`src/rtl/ps2_rx_fifo.sv`:
```
// ---------------------------------------------------------------------------
// ps2_rx_fifo
//
// Receives 11-bit PS/2 keyboard frames and queues the 8-bit scan codes in a
// small FIFO for the scan-code-to-ASCII stage.
//
// Frame on the wire (one bit per falling ps2_clk edge, LSB first):
//   bit 0      start, must be 0
//   bits 8..1  scan code, bit 1 is data[0]
//   bit 9      odd parity over bits 8..1
//   bit 10     stop, must be 1
//
// Parameters
//   DEPTH_LOG2  FIFO depth is 2**DEPTH_LOG2 scan codes (must be >= 1)
//   TIMEOUT     idle clk cycles after which a partial frame is abandoned
//
// Ports
//   clk         system clock, all state updates on its rising edge
//   clrn        asynchronous active-low reset
//   ps2_clk     raw PS/2 clock, asynchronous to clk
//   ps2_data    raw PS/2 data, asynchronous to clk
//   nextdata_n  active-low pop request from the consumer
//   data        scan code at the FIFO head (combinational read)
//   ready       registered, high while the FIFO holds at least one code
//   overflow    registered, sticky: a valid frame was lost to a full FIFO
//   frame_err   registered, one-cycle pulse when a frame is rejected
// ---------------------------------------------------------------------------
module ps2_rx_fifo #(
    parameter int DEPTH_LOG2 = 3,
    parameter int TIMEOUT    = 10000
) (
    input  logic       clk,
    input  logic       clrn,
    input  logic       ps2_clk,
    input  logic       ps2_data,
    input  logic       nextdata_n,
    output logic [7:0] data,
    output logic       ready,
    output logic       overflow,
    output logic       frame_err
);

    localparam int DEPTH  = 1 << DEPTH_LOG2;
    localparam int PTR_W  = DEPTH_LOG2 + 1;
    localparam int IDLE_W = (TIMEOUT < 2) ? 1 : $clog2(TIMEOUT + 1);

    localparam logic [IDLE_W-1:0] IDLE_LIMIT = IDLE_W'(TIMEOUT);
    localparam logic [IDLE_W-1:0] IDLE_ONE   = IDLE_W'(1);
    localparam logic [PTR_W-1:0]  PTR_ONE    = PTR_W'(1);
    localparam logic [3:0]        LAST_BIT   = 4'd10;

    // Odd parity check: data bits plus parity bit must hold an odd number of ones.
    function automatic logic odd_parity_ok(input logic [8:0] bits);
        odd_parity_ok = ((^bits) == 1'b1);
    endfunction

    // -----------------------------------------------------------------------
    // Input synchronisation and falling-edge detection
    // -----------------------------------------------------------------------
    logic [2:0] ps2_clk_sync_r;
    logic [1:0] ps2_data_sync_r;
    logic       fall_s;
    logic       bit_s;

    // Synchronizer chains for the two asynchronous PS/2 lines.
    always_ff @(posedge clk or negedge clrn) begin
        if (!clrn) begin
            ps2_clk_sync_r  <= 3'b000;
            ps2_data_sync_r <= 2'b00;
        end else begin
            ps2_clk_sync_r  <= {ps2_clk_sync_r[1:0], ps2_clk};
            ps2_data_sync_r <= {ps2_data_sync_r[0], ps2_data};
        end
    end

    // The two oldest clock samples reading 1 then 0 mark a falling edge;
    // clearing the chain to zero on reset means no false edge after release.
    assign fall_s = (ps2_clk_sync_r[2] == 1'b1) && (ps2_clk_sync_r[1] == 1'b0);
    assign bit_s  = ps2_data_sync_r[1];

    // -----------------------------------------------------------------------
    // Frame assembly
    // -----------------------------------------------------------------------
    logic [3:0]        bit_cnt_r;
    logic [3:0]        bit_cnt_next_s;
    logic [9:0]        shift_r;          // bits 0..9 of the frame once complete
    logic [9:0]        shift_next_s;
    logic [IDLE_W-1:0] idle_cnt_r;
    logic [IDLE_W-1:0] idle_next_s;
    logic              frame_valid_s;
    logic              frame_ok_next_s;
    logic              frame_bad_next_s;
    logic              frame_ok_r;       // valid frame waiting to be written
    logic [7:0]        frame_byte_r;
    logic              frame_err_r;

    // The stop bit is never stored: it is the bit sampled on the 11th edge.
    assign frame_valid_s = (shift_r[0] == 1'b0) && (bit_s == 1'b1)
                           && odd_parity_ok(shift_r[9:1]);

    // Bit counting, shift register, idle timeout and frame verdict.
    always_comb begin
        bit_cnt_next_s   = bit_cnt_r;
        shift_next_s     = shift_r;
        idle_next_s      = idle_cnt_r;
        frame_ok_next_s  = 1'b0;
        frame_bad_next_s = 1'b0;
        if (fall_s) begin
            idle_next_s = '0;
            if (bit_cnt_r == LAST_BIT) begin
                bit_cnt_next_s = 4'd0;
                if (frame_valid_s) begin
                    frame_ok_next_s = 1'b1;
                end else begin
                    frame_bad_next_s = 1'b1;
                end
            end else begin
                // Right shift: after ten edges the first bit sits at index 0.
                shift_next_s   = {bit_s, shift_r[9:1]};
                bit_cnt_next_s = bit_cnt_r + 4'd1;
            end
        end else if (bit_cnt_r == 4'd0) begin
            idle_next_s = '0;
        end else if (idle_cnt_r >= IDLE_LIMIT) begin
            // Keyboard went quiet mid-frame: silently abandon it.
            bit_cnt_next_s = 4'd0;
            idle_next_s    = '0;
        end else begin
            idle_next_s = idle_cnt_r + IDLE_ONE;
        end
    end

    // Receiver state registers.
    always_ff @(posedge clk or negedge clrn) begin
        if (!clrn) begin
            bit_cnt_r    <= 4'd0;
            shift_r      <= 10'd0;
            idle_cnt_r   <= '0;
            frame_ok_r   <= 1'b0;
            frame_byte_r <= 8'd0;
            frame_err_r  <= 1'b0;
        end else begin
            bit_cnt_r    <= bit_cnt_next_s;
            shift_r      <= shift_next_s;
            idle_cnt_r   <= idle_next_s;
            frame_ok_r   <= frame_ok_next_s;
            frame_byte_r <= shift_r[8:1];
            frame_err_r  <= frame_bad_next_s;
        end
    end

    // -----------------------------------------------------------------------
    // Scan-code FIFO
    // -----------------------------------------------------------------------
    logic [7:0]       mem [DEPTH];
    logic [PTR_W-1:0] wptr_r;
    logic [PTR_W-1:0] rptr_r;
    logic [PTR_W-1:0] wptr_next_s;
    logic [PTR_W-1:0] rptr_next_s;
    logic             ready_r;
    logic             overflow_r;
    logic             full_s;
    logic             wr_en_s;
    logic             pop_s;

    // Extra pointer MSB distinguishes full from empty, so every entry is usable.
    assign full_s  = (wptr_r[PTR_W-1] != rptr_r[PTR_W-1])
                     && (wptr_r[PTR_W-2:0] == rptr_r[PTR_W-2:0]);
    // Full is judged before any same-cycle pop, so such a write is dropped.
    assign wr_en_s = frame_ok_r && !full_s;
    assign pop_s   = !nextdata_n && ready_r;

    // Pointer advance for the write and pop of this cycle.
    always_comb begin
        wptr_next_s = wptr_r;
        rptr_next_s = rptr_r;
        if (wr_en_s) begin
            wptr_next_s = wptr_r + PTR_ONE;
        end else begin
            wptr_next_s = wptr_r;
        end
        if (pop_s) begin
            rptr_next_s = rptr_r + PTR_ONE;
        end else begin
            rptr_next_s = rptr_r;
        end
    end

    // Pointers and status flags.
    always_ff @(posedge clk or negedge clrn) begin
        if (!clrn) begin
            wptr_r     <= '0;
            rptr_r     <= '0;
            ready_r    <= 1'b0;
            overflow_r <= 1'b0;
        end else begin
            wptr_r     <= wptr_next_s;
            rptr_r     <= rptr_next_s;
            ready_r    <= (wptr_next_s != rptr_next_s);
            overflow_r <= overflow_r || (frame_ok_r && full_s);
        end
    end

    // Storage array; contents are don't-care until written, so no reset.
    always_ff @(posedge clk) begin
        if (wr_en_s) begin
            mem[wptr_r[PTR_W-2:0]] <= frame_byte_r;
        end
    end

    assign data      = mem[rptr_r[PTR_W-2:0]];
    assign ready     = ready_r;
    assign overflow  = overflow_r;
    assign frame_err = frame_err_r;

endmodule

```
`config.mk`:
```
export PLATFORM = ihp-sg13g2
export DESIGN_NAME = ps2_rx_fifo
export DESIGN_NICKNAME = d
export VERILOG_FILES = /design/src/rtl/ps2_rx_fifo.sv
export SDC_FILE = /design/constraint.sdc
export NUM_CORES = 1
export LEC_CHECK = 0
export BUFFER_PORTS_ARGS = -buffer_cell sg13g2_buf_2
export CORE_MARGIN = 17
export CORE_UTILIZATION = 65
export CTS_CLUSTER_DIAMETER = 200
export DETAILED_ROUTE_END_ITERATION = 7
export MAX_ROUTING_LAYER = Metal4
export PLACE_DENSITY = 0.95
export REMOVE_ABC_BUFFERS = 1
export SLEW_MARGIN = 20
export SYNTH_ARGS = -nofsm -noshare
export SYNTH_HDL_FRONTEND = slang
export SYNTH_SLANG_ARGS = --single-unit
```
`constraint.sdc`:
```
create_clock -name clk -period 4.5 [get_ports clk]
set_clock_uncertainty 0.15 [all_clocks]
set_input_delay 0.45 -clock clk [delete_from_list [all_inputs] [get_ports clk]]
set_output_delay 0.45 -clock clk [all_outputs]
set_load 0.005 [all_outputs]
```
`ihp-sg13g2_excerpts/config.mk`:
```
# Some lines of ihp-sg13g2/config.mk
# The design's config.mk overrides what is set with ?=.
export DONT_USE_CELLS += \
sg13g2_lgcp_1 \
sg13g2_sighold \
sg13g2_slgcp_1 \
sg13g2_dfrbp_2
export CORE_MARGIN ?= 17.5
export PLACE_DENSITY ?= 0.65
export MIN_ROUTING_LAYER    ?= Metal2
export MAX_ROUTING_LAYER    ?= Metal5
```
`ihp-sg13g2_excerpts/tech.lef`:
```
# Some lines of ihp-sg13g2/lef/sg13g2_tech.lef
LAYER Metal1
  TYPE ROUTING ;
  DIRECTION HORIZONTAL ;
  PITCH 0.42 ;
  WIDTH 0.16 ;
END Metal1
LAYER Metal2
  TYPE ROUTING ;
  DIRECTION VERTICAL ;
  PITCH 0.48 ;
  WIDTH 0.20 ;
END Metal2
LAYER Metal3
  TYPE ROUTING ;
  DIRECTION HORIZONTAL ;
  PITCH 0.42 ;
  WIDTH 0.20 ;
END Metal3
LAYER Metal4
  TYPE ROUTING ;
  DIRECTION VERTICAL ;
  PITCH 0.48 ;
  WIDTH 0.20 ;
END Metal4
LAYER Metal5
  TYPE ROUTING ;
  DIRECTION HORIZONTAL ;
  PITCH 0.42 ;
  WIDTH 0.20 ;
END Metal5
# Some lines of ihp-sg13g2/lef/sg13g2_stdcell.lef
SITE CoreSite
  CLASS CORE ;
  SIZE 0.48 BY 3.78 ;
END CoreSite
```
`ihp-sg13g2_excerpts/setRC.tcl`:
```
# Some lines of ihp-sg13g2/setRC.tcl
# Resistance in kohm and capacitance in pF, per um of wire. Final timing uses extracted values instead.
set_layer_rc -layer Metal2 -resistance 2.53519E-03 -capacitance 1.69121E-04
set_layer_rc -layer Metal3 -resistance 1.54329E-03 -capacitance 1.82832E-04
set_layer_rc -layer Metal4 -resistance 6.31424E-04 -capacitance 1.66454E-04
set_layer_rc -layer Metal5 -resistance 6.84051E-04 -capacitance 8.57431E-05
set_wire_rc -signal -resistance 2.07259E-03 -capacitance 1.73072E-04
set_wire_rc -clock -resistance 2.48603E-03 -capacitance 1.44812E-04
```
`ihp-sg13g2_excerpts/cells.lib`:
```
/* An excerpt, not the whole library; the values are those that the flow read. It holds, for a
   selection of cell families, the type with the most instances after synthesis of run 1. Some cells
   of the worst setup path after layout of run 1 are included. Delay tables are given for some arcs
   of that path, cut to the rows and columns near its slews and loads. Of an arc's conditions, only
   those that set its delay on the path are kept. Everything else is left out. */
/* ihp-sg13g2/lib/sg13g2_stdcell_typ_1p20V_25C.lib */
library (sg13g2_stdcell_typ_1p20V_25C) {
  delay_model : table_lookup;
  capacitive_load_unit (1,pf);
  leakage_power_unit : "1pW";
  time_unit : "1ns";
  voltage_unit : "1V";
  input_threshold_pct_fall : 50;
  input_threshold_pct_rise : 50;
  nom_temperature : 25;
  nom_voltage : 1.2;
  output_threshold_pct_fall : 50;
  output_threshold_pct_rise : 50;
  slew_lower_threshold_pct_fall : 20;
  slew_lower_threshold_pct_rise : 20;
  slew_upper_threshold_pct_fall : 80;
  slew_upper_threshold_pct_rise : 80;
  operating_conditions (sg13g2_stdcell_typ_1p20V_25C) {
    process : 1;
    temperature : 25;
    voltage : 1.2;
  }
  lu_table_template (TIMING_DELAY_7x7ds1) {
    variable_1 : input_net_transition;
    variable_2 : total_output_net_capacitance;
  }
  cell (sg13g2_buf_1) {
    area : 7.2576;
    pin (X) {
      direction : "output";
      function : "A";
      timing () {
        related_pin : "A";
        timing_sense : positive_unate;
        timing_type : combinational;
        cell_rise (TIMING_DELAY_7x7ds1) {
          index_1 ("0.0966, 0.174, 0.3294");
          index_2 ("0.0648, 0.108");
          values ( \
            "0.26469, 0.385024", \
            "0.286279, 0.406452", \
            "0.317797, 0.437829" \
          );
        }
      }
    }
    pin (A) {
      direction : "input";
      capacitance : 0.00226339;
    }
  }
  cell (sg13g2_buf_2) {
    area : 9.072;
    pin (X) {
      direction : "output";
      function : "A";
      timing () {
        related_pin : "A";
        timing_sense : positive_unate;
        timing_type : combinational;
        cell_fall (TIMING_DELAY_7x7ds1) {
          index_1 ("0.0186, 0.0966, 0.174");
          index_2 ("0.001, 0.0468");
          values ( \
            "0.0610477, 0.122568", \
            "0.0973287, 0.160149", \
            "0.121182, 0.185907" \
          );
        }
      }
    }
    pin (A) {
      direction : "input";
      capacitance : 0.00261926;
    }
  }
  cell (sg13g2_dfrbpq_1) {
    area : 48.9888;
    cell_leakage_power : 510.516;
    pin (Q) {
      direction : "output";
      function : "IQ";
      timing () {
        related_pin : "CLK";
        timing_sense : non_unate;
        timing_type : rising_edge;
        cell_rise (TIMING_DELAY_7x7ds1) {
          index_1 ("0.0186, 0.0966");
          index_2 ("0.039, 0.0648");
          values ( \
            "0.264872, 0.336742", \
            "0.303134, 0.374646" \
          );
        }
      }
    }
    pin (CLK) {
      direction : "input";
      capacitance : 0.00276968;
    }
    pin (D) {
      direction : "input";
      capacitance : 0.00141962;
    }
    pin (RESET_B) {
      direction : "input";
      capacitance : 0.00508666;
    }
    ff (IQ,IQN) {
      clear : "RESET_B'";
      clocked_on : "CLK";
      next_state : "D";
    }
  }
  cell (sg13g2_mux2_1) {
    area : 18.144;
    cell_leakage_power : 246.339;
    pin (X) {
      direction : "output";
      function : "(!S*A0)+(S*A1)";
      timing () {
        related_pin : "A0";
        timing_sense : positive_unate;
        timing_type : combinational;
        cell_fall (TIMING_DELAY_7x7ds1) {
          index_1 ("0.0186, 0.0966, 0.174");
          index_2 ("0.001, 0.0234");
          values ( \
            "0.0971854, 0.171616", \
            "0.128783, 0.204304", \
            "0.152721, 0.23051" \
          );
        }
      }
    }
    pin (A0) {
      direction : "input";
      capacitance : 0.00278055;
    }
    pin (A1) {
      direction : "input";
      capacitance : 0.00288461;
    }
    pin (S) {
      direction : "input";
      capacitance : 0.00505031;
    }
  }
  cell (sg13g2_mux4_1) {
    area : 38.1024;
    pin (X) {
      direction : "output";
      function : "(A0*(!S0*!S1))+(A1*(S0*!S1))+(A2*(!S0*S1))+(A3*(S0*S1))";
      timing () {
        related_pin : "S0";
        timing_sense : negative_unate;
        timing_type : combinational;
        when : "(A2 * !A3 * S1)";
        cell_fall (TIMING_DELAY_7x7ds1) {
          index_1 ("0.3294, 0.6408");
          index_2 ("0.001, 0.0234");
          values ( \
            "0.296848, 0.377372", \
            "0.352369, 0.433161" \
          );
        }
      }
    }
    pin (A0) {
      direction : "input";
      capacitance : 0.0027824;
    }
    pin (A1) {
      direction : "input";
      capacitance : 0.00275974;
    }
    pin (A2) {
      direction : "input";
      capacitance : 0.00278105;
    }
    pin (A3) {
      direction : "input";
      capacitance : 0.00284281;
    }
    pin (S0) {
      direction : "input";
      capacitance : 0.00824878;
    }
    pin (S1) {
      direction : "input";
      capacitance : 0.00501805;
    }
  }
  cell (sg13g2_nor2_1) {
    area : 7.2576;
    cell_leakage_power : 82.9235;
    pin (Y) {
      direction : "output";
      function : "!(A+B)";
    }
    pin (A) {
      direction : "input";
      capacitance : 0.00304068;
    }
    pin (B) {
      direction : "input";
      capacitance : 0.00291906;
    }
  }
  cell (sg13g2_xnor2_1) {
    area : 14.5152;
    cell_leakage_power : 194.767;
    pin (Y) {
      direction : "output";
      function : "!(A^B)";
    }
    pin (A) {
      direction : "input";
      capacitance : 0.00562179;
    }
    pin (B) {
      direction : "input";
      capacitance : 0.00508831;
    }
  }
}
```
# Cells and area after synthesis of run 1, for the excerpt's cell types
synth_cell_usage:
  columns: ["cell_type", "n", "total_area_um2"]
  rows:
  - ["dfrbpq_1", 117, 5731.7]
  - ["mux2_1", 84, 1524.1]
  - ["xnor2_1", 24, 348.4]
  - ["nor2_1", 24, 174.2]
  - ["buf_1", 17, 123.4]
  - ["mux4_1", 16, 609.6]
  - ["buf_2", 8, 72.6]
  - ["types not in the excerpt (23)", 86, 921.6]
  - ["all cells", 376, 9505.6]

# Cell delays on the worst setup path of the routed design of run 1
# Loads are pin plus wire capacitance. Wire resistance can move a delay away from a plain table lookup.
layout_launch:
  path_type: "register to output"
  launch_clock_arrival_ns: 0.4132
layout_path_arcs:
  columns: ["cell_type", "arc", "edge_in_out", "wire_delay_in_ns", "input_slew_ns", "fanout", "output_load_pF", "arc_delay_ns", "out_arrival_ns"]
  rows:
  - ["dfrbpq_1", "CLK to Q", "rise to rise", 0.0000, 0.0366, 7, 0.0596, 0.3304, 0.7436]
  - ["buf_1", "A to X", "rise to rise", 0.0011, 0.2455, 6, 0.0739, 0.3244, 1.0690]
  - ["buf_1", "A to X", "rise to rise", 0.0028, 0.3044, 8, 0.0962, 0.3986, 1.4704]
  - ["mux4_1", "S0 to X", "rise to fall", 0.0027, 0.3942, 1, 0.0058, 0.3256, 1.7988]
  - ["mux2_1", "A0 to X", "fall to fall", 0.0001, 0.0530, 1, 0.0035, 0.1193, 1.9182]
  - ["buf_2", "A to X", "fall to fall", 0.0000, 0.0365, 1, 0.0072, 0.0777, 1.9959]
layout_path_end:
  arrival_time_ns: 1.9960
  t_required_ns: 3.9000
  path_slack_ns: 1.9040

==> key figures, run 1 <==
Global route
  • Antenna violations before repair: 0
  • GRT Overall Usage: 12.2%
  • First-pass GRT wire length: 23700 microns
  • Number of global-route vias before repair: 3298
  • Total gr overflow: 0
  • Pin count of the biggest net entering global routing: 17

Synthesis
  • Simple-gate portion of the synthesized area: 6.34%
  • Most used DFF post-synth: dfrbpq_1
  • Multiplexer share of the synthesized area: 22.4%
  • Share of the synthesized area in the top cell type: 60.3%
  • Synth cell types: 30
  • Seq/Total Area, Yosys: 60.3%
  • Synth area leaders: dfrbpq_1 60%, mux2_1 16%, mux4_1 6.4%, xnor2_1 3.7%, nor2_1 1.8%
  • Synth Instances: 376
  • Cell taking the most area after synthesis: dfrbpq_1
  • Post-Syn Area: 9510 sq um
  • YS warnings: 1
  • Top-count cell post-synth: dfrbpq_1
  • Seq cells post-synth: 117
  • Complex-gate fraction of the synthesized area: 1.70%
  • Main combinational cell family by area after synthesis: multiplexers
  • Xor/xnor cell area share of the yosys netlist: 5.50%
  • Top cells by count, synth: 117 x dfrbpq_1, 84 x mux2_1, 24 x nor2_1, 24 x xnor2_1, 17 x buf_1
  • Mean Syn Cell Area: 25.3 sq um

STA
  • Max-fanout violation count: 1
  • Share of the clock period used by the worst path: 57.7%
  • Post-route minimum period: 2.60 ns
  • Slew Limit Fails: 0
  • Worst-margin pin slew: 0.685 ns
  • Fin. Hold Viols: 0
  • Total negative setup slack: 0 ns
  • F_max: 385 MHz
  • Final hold slack: 0.0484 ns
  • Relative slew slack: 72.7%
  • Unrepaired setup endpoints after global routing: false
  • Final setup viols: 0

Clock tree
  • CTS tree: built
  • Post-CTS setup buffer count: 0
  • Post-cts sizing count: 0
  • TritonCTS Sinks: 117
  • Worst-path clk slew: 0.04 ns
  • Latest clock arrival within the worst-skew pair: 0.42 ns
  • CTS HTree Levels: 5
  • Maximum buffer depth of the clock tree: 3
  • Root Buffer Master: buf_4
  • CTS buffer count: 49

Final layout
  • Filler cell count: 465
  • Fin nets: 501
  • Fin cells: 505
  • N_diodes: 0
  • Synthesis-to-finish area growth: 14.4%
  • Share of layout cells above drive strength 1: 13.1%

Power
  • Peak VDD IR: 3.26 mV
  • Leak: 289 nW
  • PD cells: 281 nW/um^2

Die
  • # IOs: 16
  • CORE AREA: 14100 sq um
  • Die width: 155 microns
  • Die Area: 24000 sq um
  • Row count: 31
  • Initial Utilization: 67.3%
  • Die Height: 155 microns
  • N_taps: 0

Worst setup path
  • WP data arrival: 2.00 ns
  • Req. time, crit path: 3.90 ns
  • Setup CP Type: reg -> out
  • Element type at the critical path end: primary output
  • CP max FO: 8
  • CP Launch Type: register

Place
  • Port Buf Inserts: 15
  • Cell Count Post-Placement: 443
  • GPL Wtd Cong: 0.573
  • Detailed Place HPWL: 9450 microns

Outcome
  • Status: complete, but fails checks
  • Failing checks: fanout limit

Job
  • Max Cap Violations: 0

Min path
  • Hold Crit Class: reg -> reg

Routing
  • Post-DRT Antenna Nets: 0
  • Routed len/inst: 29.3 microns
  • Total iterations of the first detailed-routing run: 4
  • Final wirelength: 14800 microns
  • DRC Markers: 0
  • Vias per inst: 6.26
  • Vias: 3160
  • Initial DRC Count: 181
cell usage in the layout (no fill, tap or decap):
master,n
nor3_1,6
dfrbpq_1,117
a21oi_1,8
buf_4,33
a22oi_1,2
inv_1,19
tiehi,64
buf_8,16
nor4_1,2
or3_1,1
xnor2_1,24
and2_1,4
buf_1,18
nand2_1,10
nand3_1,4
nor3_2,1
xor2_1,12
mux4_1,16
a21o_1,1
nor2_1,24
nand2b_1,5
dlygate4sd3_1,2
nor4_2,1
buf_2,15
nor2b_1,5
nand4_1,1
mux2_1,84
nand3b_1,2
and4_1,2
o21ai_1,6
sequential cells by signal (all words and copies together) (netlist names), 2 cells and up:
name and count:
rptr_r 4, frame_byte_r 8, idle_cnt_r 14, ps2_clk_sync_r 3, mem 64, bit_cnt_r 4, wptr_r 4, shift_r 10
ps2_data_sync_r 2
where the power goes:
part / total [mW] / internal, mW / switching, mW
logic: 0.488 / 0.298 / 0.190
registers: 1.72 / 1.59 / 0.125
clock network: 0.847 / 0.534 / 0.313
per-layer routing:
layer,routed length (microns),global-route usage (%),vias to the layer above
Metal3,5790,12.3,78
Metal2,8470,24.3,1477
Metal1,-,-,1605
Metal4,535,0.152,0
Metal5,0,-,-
cell families after synthesis:
kind of cell / after synthesis
AO/OA/AOI/OAI: 17
XOR/XNOR: 36
buffers and inverters: 37
flip-flops: 117
multiplexers: 100
other: 1
AND/OR/NAND/NOR: 68
area by class of cell:
type,instances,area (sq um),area share [%]
Tie cell,64,464,4.27
Clock inverter,11,59.9,0.551
Inverter,8,43.5,0.400
Sequential cell,117,5730,52.7
Timing Repair Buffer,35,299,2.75
Clock buffer,49,856,7.87
Multi-Input combinational cell,221,3420,31.4
repair_timing:
item | 4_1_cts | 5_1_grt
endpoints found under the hold margin | 2 | 0
setup endpoints to repair | 0 | 0
hold buffers | 2 | 0
worst max-delay path, stage by stage (launching register included):
cell      delay (ns)
dfrbpq_1        0.33
buf_1           0.32
buf_1           0.40
mux4_1          0.33
mux2_1          0.12
buf_2           0.08
worst paths after layout:
path | startpoint | endpoint | slack [ns] | cells after the start
worst min register to register | ps2_data_sync_r[0] | ps2_data_sync_r[1] | 0.05 | 0
worst min-delay path | ps2_data_sync_r[0] | ps2_data_sync_r[1] | 0.05 | 0
worst max-delay path | rptr_r[0] | data[3] | 1.90 | 5
min in group asynchronous | clrn | ps2_data_sync_r[0] | 0.09 | 1
worst max register to register | rptr_r[0] | mem[4][0] | 2.56 | 5
max in group asynchronous | clrn | ready | 3.22 | 5
stage by stage:
step | util (%) | cell area [sq um] | power [mW] | setup slack, ns
4_1_cts | 77.0 | 10900 | 3.06 | 1.88
2_1_floorplan | - | 9660 | 2.10 | 2.55
6_report | 77.0 | 10900 | 3.05 | 1.90
5_1_grt | 77.0 | 10900 | 3.17 | 1.80
3_3_place_gp | 70.3 | 9930 | 2.18 | 2.41
3_5_place_dp | 70.3 | 9930 | 2.21 | 2.34
Power figures use the tool's default switching activity.
==> inputs of run 2 (changes only) <==
--- a/config.mk
+++ b/config.mk
@@ -7,11 +7,11 @@
 export LEC_CHECK = 0
 export BUFFER_PORTS_ARGS = -buffer_cell sg13g2_buf_2
 export CORE_MARGIN = 17
-export CORE_UTILIZATION = 65
+export CORE_UTILIZATION = 60
 export CTS_CLUSTER_DIAMETER = 200
 export DETAILED_ROUTE_END_ITERATION = 7
 export MAX_ROUTING_LAYER = Metal4
-export PLACE_DENSITY = 0.95
+export PLACE_DENSITY = 0.9
 export REMOVE_ABC_BUFFERS = 1
 export SLEW_MARGIN = 20
 export SYNTH_ARGS = -nofsm -noshare
==> constraint.sdc (replaced) <==
create_clock -name clk -period 2.5 [get_ports clk]
set_clock_uncertainty 0.15 [all_clocks]
set_input_delay 0.25 -clock clk [delete_from_list [all_inputs] [get_ports clk]]
set_output_delay 0.25 -clock clk [all_outputs]
set_load 0.005 [all_outputs]
==> run 2 against run 1 <==
- the flow still finishes with violations (fanout limit)
- final cell count increased by 0.99%
- clock power increased by 78%
- combinational power increased by 74%
- wire length decreased by 9.0%
- via count decreased by 3.3%
- design area increased by 0.50%
- non-clock buffer count increased by 5
- sequential share of layout area decreased by 0.26 points
- setup slack got worse by 1.5 ns
- sequential power increased by 80%
- critical path depth decreased by 1
- count of clock-buffer cells in the layout unchanged
- highest routed layer unchanged
==> key figures, run 2 (synthesis results as in run 1) <==
Clock tree
  • Post-cts sizing count: 0 (unchanged)
  • TritonCTS Sinks: 117 (unchanged)
  • Maximum buffer depth of the clock tree: 3 (unchanged)
  • Latest clock arrival within the worst-skew pair: 0.42 ns (about the same)
  • CTS buffer count: 49 (unchanged)
  • Worst-path clk slew: 0.03 ns (was 0.04 ns)
  • CTS HTree Levels: 5 (unchanged)
  • Root Buffer Master: buf_4 (unchanged)
  • CTS tree: built (unchanged)

STA
  • Worst-margin pin slew: 0.430 ns (was 0.685 ns)
  • Fin. Hold Viols: 0 (unchanged)
  • Share of the clock period used by the worst path: 84.7%
  • Final hold slack: 0.0477 ns (was 0.0484 ns)
  • Max-fanout violation count: 1 (unchanged)
  • Unrepaired setup endpoints after global routing: false (unchanged)
  • Relative slew slack: 82.9% (was 72.7%)
  • Total negative setup slack: 0 ns (unchanged)
  • Slew Limit Fails: 0 (unchanged)
  • Worst setup margin: 0.383 ns (was 1.90 ns)
  • F_max: 472 MHz
  • Final setup viols: 0 (unchanged)
  • Post-route minimum period: 2.12 ns

Global route
  • Pin count of the biggest net entering global routing: 17 (unchanged)
  • Total gr overflow: 0 (unchanged)
  • Number of global-route vias before repair: 3339 (was 3298)
  • First-pass GRT wire length: 22200 microns (was 23700 microns)
  • Antenna violations before repair: 0 (unchanged)
  • GRT Overall Usage: 10.5% (was 12.2%)

Place
  • Detailed Place HPWL: 9180 microns (was 9450 microns)
  • GPL Wtd Cong: 0.563 (was 0.573)
  • Cell Count Post-Placement: 446 (was 443)
  • Port Buf Inserts: 15 (unchanged)
  • Cell Area, Placed: 9950 sq um (was 9930 sq um)
  • Setup WS pre-CTS: 0.731 ns (was 2.34 ns)

Final layout
  • Fin nets: 506 (was 501)
  • Fin cells: 510 (was 505)
  • Commonest non-fill, non-tap cell in the layout: dfrbpq_1 (unchanged)
  • Synthesis-to-finish area growth: 15.0% (was 14.4%)
  • Design Area, Final: 10900 sq um (about the same)
  • Share of layout cells above drive strength 1: 12.9% (was 13.1%)
  • N_diodes: 0 (unchanged)
  • Max reg flops: 64 (unchanged)
  • Most frequent cells in the layout: 117 x dfrbpq_1, 84 x mux2_1, 64 x tiehi (unchanged)
  • Finished Core Util: 72.1% (was 77.0%)

Job
  • Max Cap Violations: 0 (unchanged)

Routing
  • Initial DRC Count: 158 (was 181)
  • Vias per inst: 5.99 (was 6.26)
  • Metal2 wire length: 7850 microns (was 8470 microns)
  • DR WL Metal4: 238 microns (was 535 microns)
  • Total iterations of the first detailed-routing run: 4 (unchanged)
  • DRC Markers: 0 (unchanged)
  • Metal3 Routed Length: 5380 microns (was 5790 microns)
  • Highest routed layer: Metal4 (unchanged)
  • Post-DRT Antenna Nets: 0 (unchanged)
  • Vias: 3055 (was 3160)
  • Routed len/inst: 26.4 microns (was 29.3 microns)
  • Final wirelength: 13500 microns (was 14800 microns)

Worst setup path
  • Crit path max-delay cell type: buf_1 (unchanged)
  • R2R Setup Slk: 0.71 ns (was 2.56 ns)
  • Setup CP Type: reg -> out (unchanged)
  • Cells along the critical path: buf_1 > mux4_1 > mux2_1 > buf_2 (was buf_1 > buf_1 > mux4_1 > mux2_1 > buf_2)
  • Delay of the slowest critical-path stage: 0.41 ns (was 0.40 ns)
  • CP Launch Type: register (unchanged)
  • CP max FO: 8 (unchanged)
  • Element type at the critical path end: primary output (unchanged)
  • WP data arrival: 1.72 ns (was 2.00 ns)
  • Req. time, crit path: 2.10 ns (was 3.90 ns)

Die
  • Die width: 160 microns (was 155 microns)
  • N_taps: 0 (unchanged)
  • CORE AREA: 15200 sq um (was 14100 sq um)
  • Die Height: 160 microns (was 155 microns)
  • Initial Utilization: 62.7% (was 67.3%)
  • Row count: 32 (was 31)
  • # IOs: 16 (unchanged)
  • Die Area: 25600 sq um (was 24000 sq um)

Power
  • P_sw: 1.09 mW (was 628 uW)
  • Leak: 343 nW (was 289 nW)
  • PD cells: 500 nW/um^2 (was 281 nW/um^2)
  • Peak VDD IR: 5.46 mV (was 3.26 mV)
  • Logic pwr share: 15.6% (was 16.0%)
  • Int Power: 4.37 mW (was 2.43 mW)
  • Power, Total: 5.46 mW (was 3.05 mW)
  • Sw frac: 20.0% (was 20.6%)
  • Flop pwr share: 56.8% (was 56.3%)
  • Clock power share: 27.7% (about the same)

Outcome
  • Failing checks: fanout limit (unchanged)
  • Status: complete, but fails checks (unchanged)

Min path
  • Hold Crit Class: reg -> reg (unchanged)
## run 2: cell count changes in the layout (fill, tap and decap cells not counted)
cell,previous run,this run
buf_1,18,21
dlygate4sd3_1,2,4
## run 2: routing by layer
metal	GRT usage [%]	up-vias
Metal5	-	-
Metal4	0	0
Metal3	10.7	52
Metal2	20.7	1388
Metal1	-	1615
## run 2: final timing paths
kind,startpoint,end,cells after the start
max in group asynchronous,clrn,idle_cnt_r[7],5
hold reg to reg,ps2_data_sync_r[0],ps2_data_sync_r[1],0
min in group asynchronous,clrn,bit_cnt_r[0],2
setup / recovery,rptr_r[0],data[0],4
hold / removal,ps2_data_sync_r[0],ps2_data_sync_r[1],0
setup reg to reg,rptr_r[1],mem[4][6],6
## run 2: cell type report
class                   count  area (sq um)
multi-input cells         221          3420
repair buffers             40           354
flip-flops and latches    117          5730
clock inverters            11          59.9
fillers                   583          4220
tie cells                  64           464
inverters                   8          43.5
clock buffers              49           856
## run 2: power by group through the flow
stage / Clock (mW) / Sequential, mW / Combinational (mW)
2_1_floorplan: 0 / 3.11 / 0.660
3_3_place_gp: 0 / 3.11 / 0.827
3_5_place_dp: 0 / 3.12 / 0.841
4_1_cts: 1.53 / 3.10 / 0.851
5_1_grt: 1.63 / 3.13 / 0.909
6_report: 1.51 / 3.10 / 0.849
## run 2: repair_timing
item / in CTS / in global routing
hold buffers: 4 / 0
setup buffers: 0 / 0
hold endpoints to repair: 5 / 0
## run 2: worst max-delay path: cells and delay by family, from the launching register on
kind     cells  cell delay, ns
mux          2            0.45
flops        1            0.34
buf+inv      2            0.49
==> inputs of run 3 (changes only) <==
==> constraint.sdc (replaced) <==
create_clock -name clk -period 2.1 [get_ports clk]
set_clock_uncertainty 0.15 [all_clocks]
set_input_delay 0.21 -clock clk [delete_from_list [all_inputs] [get_ports clk]]
set_output_delay 0.21 -clock clk [all_outputs]
set_load 0.005 [all_outputs]
==> run 3 against run 2 <==
- the flow still finishes with violations (fanout limit)
- sequential power is 18% higher
- combinational power rose by 22%
- critical path type unchanged
- global-route usage rose by 0.11 points
==> key figures, run 3 (synthesis results as in run 1) <==
STA
  • Unrepaired setup endpoints after global routing: false (unchanged)
  • Worst-margin pin slew: 0.592 ns (was 0.430 ns)
  • Relative slew slack: 76.4% (was 82.9%)
  • Max-fanout violation count: 1 (unchanged)
  • Post-route minimum period: 1.94 ns
  • Final setup viols: 0 (unchanged)
  • Final hold slack: 0.0467 ns (was 0.0477 ns)
  • F_max: 517 MHz
  • Total negative setup slack: 0 ns (unchanged)
  • Share of the clock period used by the worst path: 92.2%
  • Slew Limit Fails: 0 (unchanged)
  • Fin. Hold Viols: 0 (unchanged)

Die
  • # IOs: 16 (unchanged)
  • Die Area: 25600 sq um (unchanged)
  • Initial Utilization: 62.7% (unchanged)
  • Row count: 32 (unchanged)
  • Die Height: 160 microns (unchanged)
  • CORE AREA: 15200 sq um (unchanged)
  • Die width: 160 microns (unchanged)
  • N_taps: 0 (unchanged)

Place
  • Port Buf Inserts: 15 (unchanged)
  • Detailed Place HPWL: 9250 microns (was 9180 microns)
  • GPL Wtd Cong: 0.565 (was 0.563)

Routing
  • Total iterations of the first detailed-routing run: 4 (unchanged)
  • Metal2 wire length: 7790 microns (was 7850 microns)
  • DR WL Metal4: 307 microns (was 238 microns)
  • Initial DRC Count: 165 (was 158)
  • Post-DRT Antenna Nets: 0 (unchanged)
  • Routed len/inst: 26.8 microns (was 26.4 microns)
  • Vias: 3024 (was 3055)
  • DRC Markers: 0 (unchanged)
  • Metal3 Routed Length: 5530 microns (was 5380 microns)
  • Vias per inst: 5.95 (was 5.99)
  • Final wirelength: 13600 microns (was 13500 microns)

Power
  • Leak: 347 nW (was 343 nW)
  • Clock power share: 27.8% (was 27.7%)
  • Int Power: 5.20 mW (was 4.37 mW)
  • Power, Total: 6.53 mW (was 5.46 mW)
  • Flop pwr share: 56.2% (was 56.8%)
  • Sw frac: 20.3% (was 20.0%)
  • P_sw: 1.33 mW (was 1.09 mW)
  • Peak VDD IR: 13.3 mV (was 5.46 mV)
  • Logic pwr share: 16.0% (was 15.6%)
  • PD cells: 598 nW/um^2 (was 500 nW/um^2)

Worst setup path
  • R2R Setup Slk: 0.29 ns (was 0.71 ns)
  • Reg-to-reg critical path endpoint: mem[4][1] (was mem[4][6])
  • Worst Reg-to-Reg Cells: 5 (was 6)
  • Req. time, crit path: 1.74 ns (was 2.10 ns)
  • Setup CP Type: reg -> out (unchanged)
  • CP Launch Type: register (unchanged)
  • Element type at the critical path end: primary output (unchanged)
  • Worst r2r src: wptr_r[1] (was rptr_r[1])
  • CP max FO: 8 (unchanged)
  • WP data arrival: 1.58 ns (was 1.72 ns)

Clock tree
  • Latest clock arrival within the worst-skew pair: 0.42 ns (about the same)
  • Post-CTS setup buffer count: 0 (unchanged)
  • Hold_buf cts: 4 (unchanged)
  • Root Buffer Master: buf_4 (unchanged)
  • CTS tree: built (unchanged)
  • CTS buffer count: 49 (unchanged)
  • Worst-path clk slew: 0.04 ns (was 0.03 ns)
  • Post-cts sizing count: 0 (unchanged)
  • TritonCTS Sinks: 117 (unchanged)
  • CTS HTree Levels: 5 (unchanged)
  • Maximum buffer depth of the clock tree: 3 (unchanged)

Global route
  • Pin count of the biggest net entering global routing: 17 (unchanged)
  • Total gr overflow: 0 (unchanged)
  • Antenna violations before repair: 0 (unchanged)
  • Number of global-route vias before repair: 3358 (was 3339)
  • First-pass GRT wire length: 22300 microns (was 22200 microns)
  • GRT Overall Usage: 10.6% (was 10.5%)

Final layout
  • Fin nets: 504 (was 506)
  • Share of layout cells above drive strength 1: 13.2% (was 12.9%)
  • N_diodes: 0 (unchanged)
  • Filler cell count: 569 (was 583)
  • Footprint of the multi-input gates: 3420 sq um (unchanged)
  • Commonest non-fill, non-tap cell in the layout: dfrbpq_1 (unchanged)
  • Most frequent cells in the layout: 117 x dfrbpq_1, 84 x mux2_1, 64 x tiehi (unchanged)
  • Synthesis-to-finish area growth: 14.8% (was 15.0%)
  • Max reg flops: 64 (unchanged)
  • Register area: 5730 sq um (unchanged)

Min path
  • Hold depth: 0 (unchanged)
  • Hold endpoint: ps2_data_sync_r[1] (unchanged)
  • Hold Crit Class: reg -> reg (unchanged)
  • Worst Hold Launch: ps2_data_sync_r[0] (unchanged)

Outcome
  • Failing checks: fanout limit (unchanged)
  • Status: complete, but fails checks (unchanged)

Job
  • Max Cap Violations: 0 (unchanged)
[run 3: cell types whose count changed in the layout (fill, tap and decap cells not counted)]
cell	delta
buf_2	+1
buf_1	-3
[run 3: worst max path at each step]
stage / from / endpoint / slack (ns) / depth (start not counted)
4_1_cts: rptr_r[0] / data[5] / 0.14 / 4
3_5_place_dp: wptr_r[1] / mem[4][4] / 0.30 / 5
2_1_floorplan: rptr_r[0] / mem[4][0] / 0.15 / 5
6_report: rptr_r[0] / data[5] / 0.16 / 4
5_1_grt: rptr_r[0] / data[0] / 0.05 / 4
3_3_place_gp: rptr_r[1] / mem[4][7] / 0.39 / 5
[run 3: worst max-delay path: stages, from the launching register on]
cell	delay (ns)
dfrbpq_1	0.24
buf_1	0.37
mux4_1	0.34
mux2_1	0.13
buf_2	0.08
[run 3: stage by stage]
stage          instances  area [sq um]  worst slack, ns  util [%]
2_1_floorplan        410          9660            0.149         -
3_3_place_gp         444          9940            0.386      65.6
3_5_place_dp         444          9940            0.300      65.6
4_1_cts              508         10900            0.135      72.0
5_1_grt              508         10900           0.0541      72.0
6_report             508         10900            0.165      72.0
[run 3: layout make-up]
class	count	share of cell area [%]
tie cells	64	4.25
inverters	8	0.399
multi-input cells	221	31.3
clock buffers	49	7.84
clock inverters	11	0.548
flip-flops and latches	117	52.5
repair buffers	38	3.12
[run 3: power groups by stage]
stage	sequential [mW]	clock [mW]	combinational, mW
floorplan	3.70	0	0.786
global placement	3.68	0	1.01
detailed placement	3.70	0	1.03
CTS	3.67	1.83	1.05
global route	3.71	1.96	1.12
finish	3.67	1.82	1.04
[run 3: routing by layer]
layer,share of wire (%),vias up,global-route usage [%]
Metal4,2.3,0,0.124
Metal2,57,1362,20.3
Metal3,41,58,11.1
Metal1,-,1604,-
Metal5,0,-,-
